==> config.mk <==
export PLATFORM = ihp-sg13g2
export DESIGN_NAME = add_sub_32_result_fifo
export DESIGN_NICKNAME = d
export VERILOG_FILES = /design/src/rtl/add_sub_32_result_fifo.sv
export SDC_FILE = /design/constraint.sdc
export NUM_CORES = 1
export LEC_CHECK = 0
export ABC_AREA = 1
export ABC_CLOCK_PERIOD_IN_PS = 1100
export BUFFER_PORTS_ARGS = -buffer_cell sg13g2_buf_2
export CAP_MARGIN = 10
export CORE_UTILIZATION = 39
export DETAILED_ROUTE_END_ITERATION = 8
export GPL_ROUTABILITY_DRIVEN = 0
export GPL_TIMING_DRIVEN = 1
export MAX_ROUTING_LAYER = Metal4
export SETUP_SLACK_MARGIN = 0.2
export SYNTH_ARGS = -nofsm -noshare
export SYNTH_HDL_FRONTEND = slang
export SYNTH_SLANG_ARGS = --single-unit
==> constraint.sdc <==
create_clock -name clk -period 1.1 [get_ports clk]
set_input_delay 0.11 -clock clk [delete_from_list [all_inputs] [get_ports clk]]
set_output_delay 0.11 -clock clk [all_outputs]
set_load 0.1 [all_outputs]
==> src/rtl/add_sub_32_result_fifo.sv <==
// Result-capture FIFO downstream of add_sub_32: derives {Z,N,C,V} for each valid sum,
// buffers sum+flags for a valid/ready consumer, and counts results lost while full.
module add_sub_32_result_fifo #(
    parameter int DEPTH = 4,
    parameter int CNT_W = 8
) (
    input  logic                     clk,
    input  logic                     rst_n,
    input  logic                     in_valid,
    input  logic [31:0]              S,
    input  logic                     Co,
    input  logic                     a_msb,
    input  logic                     b_msb,
    input  logic                     subtract,
    output logic                     in_ready,
    output logic                     out_valid,
    output logic [31:0]              out_sum,
    output logic [3:0]               out_flags,
    input  logic                     out_ready,
    output logic [$clog2(DEPTH):0]   count,
    output logic [CNT_W-1:0]         drop_cnt
);

    localparam int AW = $clog2(DEPTH);
    localparam int CW = AW + 1;
    localparam logic [CW-1:0] FULL_CNT = CW'(DEPTH);

    // Overflow rule differs for subtract: operands of unlike sign can overflow there.
    function automatic logic [3:0] calc_flags(
        input logic [31:0] s,
        input logic        co,
        input logic        a,
        input logic        b,
        input logic        sub
    );
        logic v;
        v = sub ? ((a != b) && (s[31] != a)) : ((a == b) && (s[31] != a));
        return {(s == 32'd0), s[31], co, v};
    endfunction

    logic [35:0]   mem_r [DEPTH];
    logic [AW-1:0] wr_ptr_r;
    logic [AW-1:0] rd_ptr_r;
    logic [3:0]    flags_s;
    logic          push_s;
    logic          pop_s;
    logic          drop_s;

    assign flags_s   = calc_flags(S, Co, a_msb, b_msb, subtract);
    assign in_ready  = (count != FULL_CNT);
    assign out_valid = (count != {CW{1'b0}});
    assign push_s    = in_valid && in_ready;
    assign pop_s     = out_valid && out_ready;
    assign drop_s    = in_valid && !in_ready;
    assign {out_flags, out_sum} = mem_r[rd_ptr_r];

    // Storage array; deliberately not reset.
    always_ff @(posedge clk) begin
        if (push_s) begin
            mem_r[wr_ptr_r] <= {flags_s, S};
        end
    end

    // Pointers and occupancy.
    always_ff @(posedge clk or negedge rst_n) begin
        if (!rst_n) begin
            wr_ptr_r <= {AW{1'b0}};
            rd_ptr_r <= {AW{1'b0}};
            count    <= {CW{1'b0}};
        end else begin
            if (push_s) begin
                wr_ptr_r <= wr_ptr_r + AW'(1);
            end
            if (pop_s) begin
                rd_ptr_r <= rd_ptr_r + AW'(1);
            end
            case ({push_s, pop_s})
                2'b10:   count <= count + CW'(1);
                2'b01:   count <= count - CW'(1);
                default: count <= count;
            endcase
        end
    end

    // Saturating drop counter; only reset clears it.
    always_ff @(posedge clk or negedge rst_n) begin
        if (!rst_n) begin
            drop_cnt <= {CNT_W{1'b0}};
        end else if (drop_s && (drop_cnt != {CNT_W{1'b1}})) begin
            drop_cnt <= drop_cnt + CNT_W'(1);
        end
    end

endmodule

==> results of run 1 <==
==> cell usage in the layout, fill, tap and decap left out, types with 9 or more instances in the layout <==
cell | netlist | final
dfrbpq_1 | 155 | 144
nor2_1 | 141 | 14
tiehi | 1 | 140
buf_2 | 14 | 71
a21oi_1 | 204 | 85
buf_1 | 27 | 79
a22oi_1 | 35 | 35
dfrbpq_2 | 0 | 11
nand4_1 | 9 | 9
nand2_2 | 4 | 32
inv_1 | 44 | 45
a21oi_2 | 0 | 119
nand3_1 | 9 | 9
buf_16 | 0 | 114
buf_8 | 6 | 88
nand2_1 | 99 | 71
nor2_2 | 2 | 129
==> routing by layer <==
layer	share of wire	track usage	wire length, µm	vias up
Metal1	-	-	-	3545
Metal2	0.58	0.230	19400	3210
Metal3	0.38	0.122	12500	202
Metal4	0.040	0	1330	0
Metal5	0	-	0	-
==> registers in the layout, indices dropped and copies added, names as in the netlist <==
register / cells
mem_r: 140
drop_cnt: 8
count: 3
rd_ptr_r: 2
wr_ptr_r: 2
==> layout make-up <==
type / instances / share of cell area
Clock buffer: 49 / 0.0643
Tie cell: 140 / 0.0434
Timing Repair Buffer: 312 / 0.303
Sequential cell: 155 / 0.325
Inverter: 45 / 0.0118
Multi-Input combinational cell: 536 / 0.250
Clock inverter: 5 / 0.00116
==> worst min-delay path by stage <==
stage / end / slack (ps) / depth (start not counted)
6_report: mem_r[2][19]$_DFFE_PP_ / 70 / 4
3_5_place_dp: mem_r[0][35]$_DFFE_PP_ / 290 / 2
2_1_floorplan: drop_cnt[3]$_DFFE_PN0P_ / 210 / 0
5_1_grt: mem_r[3][21]$_DFFE_PP_ / 70 / 4
3_3_place_gp: mem_r[2][35]$_DFFE_PP_ / 280 / 2
4_1_cts: wr_ptr_r[0]$_DFFE_PN0P_ / 9 / 4
==> power by group through the flow <==
stage	logic [µW]	clock network, µW	registers (µW)
final	21800	6300	12400
after global routing	22800	6580	12500
after CTS	20000	6300	12200
after detailed placement	16700	0	12000
after global placement	16500	0	12000
after floorplan	8140	0	12100
==> kinds of logic after synthesis <==
logic type	Yosys count	share of synthesized area
compound gates	246	0.176
xor+xnor	10	0.0111
buf+inv	101	0.0645
flops	155	0.581
mux	4	0.00556
other cells	1	0.000556
simple gates	276	0.161
==> repair_timing <==
| item | in CTS | in global routing |
|---|---|---|
| setup endpoints to repair | 200 | 197 |
| gates cloned | 0 | 0 |
| hold buffers | 3 | 0 |
| setup buffers | 48 | 32 |
| endpoints found under the hold margin | 13 | 0 |
| gates resized for setup | 355 | 151 |
| pin swaps | 54 | 39 |
==> tightest hold or removal path, cell delays in order <==
cell and delay [ps]:
buf_2 60, inv_1 40, buf_1 130, a21oi_2 70
==> per-stage QoR <==
stage	std cells	hold slack (ps)	setup slack [ps]	instance area [µm²]	util
2_1_floorplan	932	207	-371	14700	-
3_3_place_gp	1103	284	-33.9	17400	0.527
3_5_place_dp	1105	291	-139	17500	0.527
4_1_cts	1210	9.10	-316	22100	0.668
5_1_grt	1242	65.2	-423	23400	0.707
6_report	1242	66.0	-348	23400	0.707
==> results.json, run 1 <==
{
  "hold_start": "S[19]",
  "rsz0062_at_grt": "true",
  "path_buf_inv": 6,
  "skew_ps": 5.88,
  "worstPathRequired_ps": 990,
  "path_cells": "buf_8 > inv_8 > buf_16 > buf_16 > buf_1 > nand2_2 > a22oi_1 > buf_16",
  "finalSetupViolCount": 93,
  "start_kind": "flop",
  "status": "finished, violations left",
  "pwr-share-seq": 0.306,
  "synthTopCellsByCount": "a21oi_1 (204), dfrbpq_1 (155), nor2_1 (141)",
  "criticalPathCategory": "flop to output port",
  "io_buffers": 88,
  "cp_max_fo": 8,
  "finalCriticalPeriod_ps": 1450,
  "path_clk_slew_ps": 30,
  "reg2regPathDepth": 11,
  "worst_slew_pin_slew_ps": 276,
  "drt_iter0_markers": 344,
  "netlist_area_um2": 13100,
  "vias_per_cell": 5.60,
  "yosysMostFrequentCell": "a21oi_1",
  "grt_max_degree": 17,
  "cp-endpoint": "out_flags[1]",
  "fin_crit_sh": 1.32,
  "max-slew-margin-rel": 0.890,
  "synth.distinct_cells": 26,
  "grt_pass1_wl_mm": 47.3,
  "cp_top_family": "buffers and inverters",
  "dp_hpwl_mm": 20.4,
  "drv_fanout": 1,
  "syn_inst": 793,
  "leakage_uw": 0.921,
  "grt_pass1_vias": 6940,
  "die_w_um": 218,
  "p_per_area_nw_per_um2": 1730,
  "nFillCells": 1326,
  "synth_area_leaders": "dfrbpq_1 (58%), a21oi_1 (14%), nor2_1 (7.8%)",
  "p_int_uw": 26500,
  "cts_buffers": 49,
  "r2r_start": "count[1]$_DFFE_PN0P_",
  "synth_top_cell_by_area": "dfrbpq_1",
  "overflow": 0,
  "drt_wl_total_mm": 33.3,
  "std_cell_rows": 48,
  "worstReg2RegEnd": "mem_r[0][27]$_DFFE_PP_",
  "critPathSlowestCell": "dfrbpq_2",
  "antenna_found_initial": 0,
  "slew_viol_final": 0,
  "setup-tns-final_ps": -11530,
  "antenna_left": 0,
  "p_clk_frac": 0.156,
  "violations": "fanout limit, setup timing",
  "area_delta_synth_final_pct": 79.1,
  "yosysSeqAreaShare": 0.581,
  "power_uw": 40400,
  "cts_tree": "done",
  "multi_input_area_um2": 5860,
  "grt_usage": 0.118,
  "holdCritPathClass": "input pin to flop",
  "synth_seq_cells": 155,
  "fp.dieH_um": 218,
  "dieArea_um2": 47500,
  "slowest_delay_ps": 200,
  "cp.arrival_ps": 1340,
  "cts_root_buffer": "buf_8",
  "cts_max_path_buffers": 3,
  "p_comb_frac": 0.539,
  "r2r_setup_slack_ps": -80,
  "maxCapViolCount": 0,
  "yosys_warnings": 1,
  "synth_flop_cell": "dfrbpq_1",
  "cp-end-kind": "output port",
  "start_util": 0.395,
  "clock-sinks": 155,
  "synth_top_area_share": 0.581,
  "drtPass1Iterations": 5,
  "path_depth": 8,
  "p_sw_uw": 13900,
  "fin_nets": 1279,
  "core_um2": 33100,
  "remaining_drc_errors": 0,
  "switching_share": 0.343,
  "crit_start": "rd_ptr_r[0]$_DFFE_PN0P_",
  "crit_top_cell": "buf_16",
  "ir_worst_vdd_mv": 19.4,
  "final_layout_size_suffix_gt1_frac": 0.467,
  "ios": 89,
  "tap_cells": 0,
  "avgRoutedWirePerCell_um": 26.8,
  "seq_area_um2": 7610,
  "via_count": 6957,
  "hold_viol": 0,
  "avgSynthCellArea_um2": 16.5,
  "clk_latency_ps": 380,
  "diodes": 0,
  "htree_levels": 5,
  "fmax_ghz": 0.691,
  "finalWorstSetupSlack_ps": -348
}
No activity file was read; power rests on OpenSTA's default activity.
==> inputs of run 2 (changes only) <==
--- a/config.mk
+++ b/config.mk
@@ -13,7 +13,6 @@
 export DETAILED_ROUTE_END_ITERATION = 8
 export GPL_ROUTABILITY_DRIVEN = 0
 export GPL_TIMING_DRIVEN = 1
-export MAX_ROUTING_LAYER = Metal4
 export SETUP_SLACK_MARGIN = 0.2
 export SYNTH_ARGS = -nofsm -noshare
 export SYNTH_HDL_FRONTEND = slang
==> results.json, run 2 (synthesis results as in run 1) <==
{
  "fmax_ghz": 0.702,
  "grt_pass1_wl_mm": 47.1,
  "antenna_left": 0,
  "cts_buffers": 49,
  "path_clk_slew_ps": 30,
  "path_buf_inv": 6,
  "skew_ps": 11.2,
  "drt_wl_total_mm": 32.8,
  "via_count": 6904,
  "std_cell_rows": 48,
  "remaining_drc_errors": 0,
  "worst_slew_pin_slew_ps": 293,
  "setup-tns-final_ps": -12160,
  "leakage_uw": 0.921,
  "multi_input_area_um2": 5850,
  "cp_top_family": "buffers and inverters",
  "fp.dieH_um": 218,
  "tap_cells": 0,
  "cp.arrival_ps": 1320,
  "violations": "fanout limit, setup timing",
  "path_cells": "buf_8 > inv_8 > buf_16 > buf_16 > buf_1 > nand2_2 > a22oi_1 > buf_16",
  "p_per_area_nw_per_um2": 1730,
  "dieArea_um2": 47500,
  "seq_area_um2": 7610,
  "drt_iter0_markers": 391,
  "regMostFlops": "mem_r",
  "die_w_um": 218,
  "overflow": 0,
  "cp_max_fo": 8,
  "layout.cells.non_filler": 1242,
  "vias_per_cell": 5.56,
  "final_core_util": 0.707,
  "start_kind": "flop",
  "holdCritPathClass": "input pin to flop",
  "drv_fanout": 1,
  "maxCapViolCount": 0,
  "hold_viol": 0,
  "largestRegisters": "mem_r x140, drop_cnt x8, count x3",
  "finalSetupViolCount": 112,
  "ir_worst_vdd_mv": 19.4,
  "slowest_delay_ps": 200,
  "cts_max_path_buffers": 3,
  "diodes": 0,
  "cts_root_buffer": "buf_8",
  "worstPathRequired_ps": 990,
  "cp-end-kind": "output port",
  "final_layout_size_suffix_gt1_frac": 0.466,
  "status": "finished, violations left",
  "grt_usage": 0.0849,
  "clock-sinks": 155,
  "cts_tree": "done",
  "largest_reg_flops": 140,
  "grt_pass1_vias": 6895,
  "ios": 89,
  "area_delta_synth_final_pct": 79.0,
  "final_cell_mix": "dfrbpq_1 (144), tiehi (140), nor2_2 (129)",
  "avgRoutedWirePerCell_um": 26.4,
  "critPathSlowestCell": "dfrbpq_2",
  "drtPass1Iterations": 4,
  "dp_hpwl_mm": 20.4,
  "clk_latency_ps": 380,
  "finalCriticalPeriod_ps": 1430,
  "htree_levels": 5,
  "rsz0062_at_grt": "true",
  "io_buffers": 88,
  "fin_crit_sh": 1.30,
  "antenna_found_initial": 0,
  "placed_cells": 1105,
  "grt_max_degree": 17,
  "finalWorstSetupSlack_ps": -326,
  "nFillCells": 1333,
  "layout_commonest_cell": "dfrbpq_1",
  "slew_viol_final": 0,
  "fin_nets": 1279,
  "criticalPathCategory": "flop to output port",
  "crit_top_cell": "buf_16",
  "core_um2": 33100,
  "start_util": 0.395,
  "max-slew-margin-rel": 0.883
}
## run 2: changes by cell type in the layout (fill, tap and decap cells not counted)
cell,before,now
a21oi_2,119,118
a21oi_1,85,86
## run 2: repair_timing
action                                  in CTS  in global routing
resized for setup                          355                149
endpoints found under the setup margin     200                197
hold endpoints to repair                    13                  0
cloned                                       0                  0
hold buffers                                 3                  0
pin swaps                                   54                 39
setup buffers                               48                 32
## run 2: area by class of cell
class / count / share of cell area
tie cells: 140 / 0.0435
clock buffers: 49 / 0.0643
inverters: 45 / 0.0118
flip-flops and latches: 155 / 0.326
multi-input cells: 536 / 0.250
clock inverters: 5 / 0.00116
repair buffers: 312 / 0.303
## run 2: tightest hold or removal path, cell delays in order
cell	delay [ps]
buf_2	60
inv_1	40
buf_1	130
a21oi_2	70
## run 2: path summary, 6_finish.rpt
check	startpoint	endpoint	slack, ps	depth (start not counted)
setup / recovery	rd_ptr_r[0]$_DFFE_PN0P_	out_flags[1]	-330	8
hold / removal	S[25]	mem_r[3][25]$_DFFE_PP_	60	4
setup reg to reg	count[1]$_DFFE_PN0P_	count[0]$_DFFE_PN0P_	-110	11
hold reg to reg	mem_r[2][25]$_DFFE_PP_	mem_r[2][25]$_DFFE_PP_	300	2
max in group asynchronous	rst_n	wr_ptr_r[0]$_DFFE_PN0P_	530	3
min in group asynchronous	rst_n	drop_cnt[3]$_DFFE_PN0P_	350	2
## run 2: routing by layer
layer | global-route usage | share of wire | wire, µm
Metal3 | 0.122 | 0.38 | 12500
Metal4 | 0 | 0.029 | 940
Metal2 | 0.229 | 0.59 | 19500
Metal5 | 0 | 0 | 0
## run 2: power by group
| group | internal, µW | switching [µW] | total (µW) |
|---|---|---|---|
| sequential | 11100 | 1240 | 12300 |
| clock | 4320 | 1960 | 6290 |
| combinational | 11100 | 10600 | 21800 |
## run 2: stage by stage
stage | total power, µW | setup slack (ps) | hold WS [ps] | instance area, µm²
after global routing | 41800 | -426 | 34.3 | 23400
final | 40400 | -326 | 63.2 | 23400
after global placement | 28500 | -33.9 | 284 | 17400
after CTS | 38500 | -316 | 9.10 | 22100
after detailed placement | 28700 | -139 | 291 | 17500
after floorplan | 20200 | -371 | 207 | 14700
==> inputs of run 3 (changes only) <==
--- a/config.mk
+++ b/config.mk
@@ -5,8 +5,6 @@
 export SDC_FILE = /design/constraint.sdc
 export NUM_CORES = 1
 export LEC_CHECK = 0
-export ABC_AREA = 1
-export ABC_CLOCK_PERIOD_IN_PS = 1100
 export BUFFER_PORTS_ARGS = -buffer_cell sg13g2_buf_2
 export CAP_MARGIN = 10
 export CORE_UTILIZATION = 39
==> results.json, run 3 <==
{
  "status": "finished, violations left",
  "violations": "fanout limit, setup timing",
  "synth_seq_cells": 155,
  "core_um2": 32200,
  "criticalPathCategory": "flop to output port",
  "max-slew-margin-rel": 0.894,
  "synth_comb_area_leader": "multiplexers",
  "grt_max_degree": 17,
  "via_count": 4613,
  "yosys_warnings": 1,
  "cp.arrival_ps": 1200,
  "diodes": 0,
  "clk_latency_ps": 370,
  "drt_iter0_markers": 174,
  "dieArea_um2": 47000,
  "ios": 89,
  "die_w_um": 217,
  "placed_cells": 704,
  "rsz0062_at_grt": "true",
  "drtPass1Iterations": 4,
  "grt_pass1_wl_mm": 38.5,
  "hold_viol": 0,
  "htree_levels": 5,
  "grt_usage": 0.0723,
  "layout.cells.non_filler": 833,
  "layout_commonest_cell": "dfrbpq_1",
  "std_cell_rows": 47,
  "syn_inst": 438,
  "synth_area_leaders": "dfrbpq_1 (59%), mux2_1 (20%), mux4_1 (10%)",
  "vias_per_cell": 5.54,
  "drv_fanout": 1,
  "synthTopCellsByCount": "dfrbpq_1 (155), mux2_1 (141), mux4_1 (35)",
  "fp.dieH_um": 217,
  "route.metal4.wl_um": 210,
  "antenna_left": 0,
  "maxCapViolCount": 0,
  "skew_ps": 9.43,
  "synthSimpleGateAreaFrac": 0.0351,
  "grt_pass1_vias": 5294,
  "tap_cells": 0,
  "postLayoutCellArea_um2": 20000,
  "dp_hpwl_mm": 17.9,
  "cts_max_path_buffers": 3,
  "largestRegisters": "mem_r x140, drop_cnt x8, count x3",
  "wl_metal2_mm": 13.4,
  "netlist_area_um2": 12900,
  "synth_top_cell_by_area": "dfrbpq_1",
  "antenna_found_initial": 0,
  "worstPathRequired_ps": 990,
  "area_delta_synth_final_pct": 55.6,
  "synth_top_area_share": 0.590,
  "overflow": 0,
  "yosysSeqAreaShare": 0.590,
  "holdCritPathClass": "input pin to flop",
  "avgRoutedWirePerCell_um": 30.3,
  "path_clk_slew_ps": 30,
  "cts_root_buffer": "buf_8",
  "final_cell_mix": "dfrbpq_1 (142), mux2_1 (141), tiehi (140)",
  "setup-tns-final_ps": -6200,
  "fin_crit_sh": 1.19,
  "synth.distinct_cells": 32,
  "fmax_ghz": 0.765,
  "yosysMostFrequentCell": "dfrbpq_1",
  "worst_slew_pin_slew_ps": 267,
  "final_layout_size_suffix_gt1_frac": 0.294,
  "remaining_drc_errors": 0,
  "io_buffers": 88,
  "regMostFlops": "mem_r",
  "start_util": 0.400,
  "cp_max_fo": 8,
  "cts_tree": "done",
  "nFillCells": 1398,
  "slew_viol_final": 0,
  "cts_buffers": 49,
  "fin_nets": 869,
  "synth_compound_area_frac": 0.00789,
  "wl_metal3_mm": 11.6,
  "synth_xor_area_frac": 0.0124,
  "largest_reg_flops": 140,
  "synth_mux_area_frac": 0.304,
  "hold_slack_ps": 46.6,
  "finalWorstSetupSlack_ps": -208,
  "finalCriticalPeriod_ps": 1310,
  "clock-sinks": 155,
  "finalSetupViolCount": 37,
  "start_kind": "flop",
  "avgSynthCellArea_um2": 29.4,
  "dpl_cell_area_um2": 16200,
  "cp-end-kind": "output port",
  "drt_wl_total_mm": 25.3,
  "synth_flop_cell": "dfrbpq_1"
}
run 3: changes by cell type after synthesis, sizes merged, moves of 2 or more:
cell	change
mux2	+138
nor4	+10
inv	-36
o21ai	-2
nor3	+3
a21oi	-200
a22oi	-35
nand3	-4
nand2	-99
mux4	+35
buf	-26
nor2	-137
nand4	-6
run 3: kinds of logic (layout without fill, tap and decap cells):
logic type | after synthesis | in the layout
AOI/OAI and AO/OA | 10 | 10
xor gates and xnor gates | 11 | 11
buffers and inverters | 39 | 295
DFF | 155 | 155
muxes | 177 | 177
other | 1 | 140
and+or+nand+nor | 45 | 45
run 3: cell type report:
| type | instances | area [µm²] | area share |
|---|---|---|---|
| multi-input cells | 243 | 4680 | 0.234 |
| clock buffers | 50 | 1510 | 0.0754 |
| repair buffers | 231 | 5130 | 0.256 |
| tie cells | 140 | 1020 | 0.0507 |
| flip-flops and latches | 155 | 7620 | 0.380 |
| clock inverters | 5 | 27.2 | 0.00136 |
| inverters | 9 | 56.2 | 0.00281 |
run 3: what timing repair did:
action / 4_1_cts / 5_1_grt
endpoints found under the hold margin: 77 / 0
setup endpoints to repair: 193 / 196
gates resized for setup: 115 / 37
pin swaps: 10 / 7
hold buffers: 19 / 0
setup buffers: 43 / 12
cloned: 0 / 0
run 3: worst paths after layout:
path,endpoint,startpoint,depth (start not counted),slack (ps)
max reg2reg,count[0]$_DFFE_PN0P_,count[0]$_DFFE_PN0P_,9,-10
max in group asynchronous,count[1]$_DFFE_PN0P_,rst_n,3,530
min,mem_r[0][16]$_DFFE_PP_,S[16],3,50
max,out_sum[26],rd_ptr_r[0]$_DFFE_PN0P_,4,-210
min in group asynchronous,drop_cnt[1]$_DFFE_PN0P_,rst_n,2,360
min reg2reg,drop_cnt[3]$_DFFE_PN0P_,drop_cnt[3]$_DFFE_PN0P_,1,290
run 3: per-layer routing:
metal	share of wire	up-vias	global-route usage
Metal3	0.46	46	0.121
Metal4	0.0083	0	0.000279
Metal5	0	-	0
Metal2	0.53	2126	0.173
Metal1	-	2441	-
run 3: worst max-delay path, stage by stage (launching register included):
cell and delay (ps):
dfrbpq_2 220, buf_8 110, buf_16 90, mux4_1 290, buf_16 120
run 3: per-stage QoR:
| step | utilization | setup slack (ps) |
|---|---|---|
| final | 0.621 | -208 |
| after global routing | 0.621 | -281 |
| after CTS | 0.609 | -259 |
| after detailed placement | 0.503 | -76.7 |
| after global placement | 0.503 | -6.32 |
| after floorplan | - | -128 |
Power of run 3 is left out: the tool's default activity adds up to more than one toggle a clock period on the data nets, which glitch-free logic cannot reach.
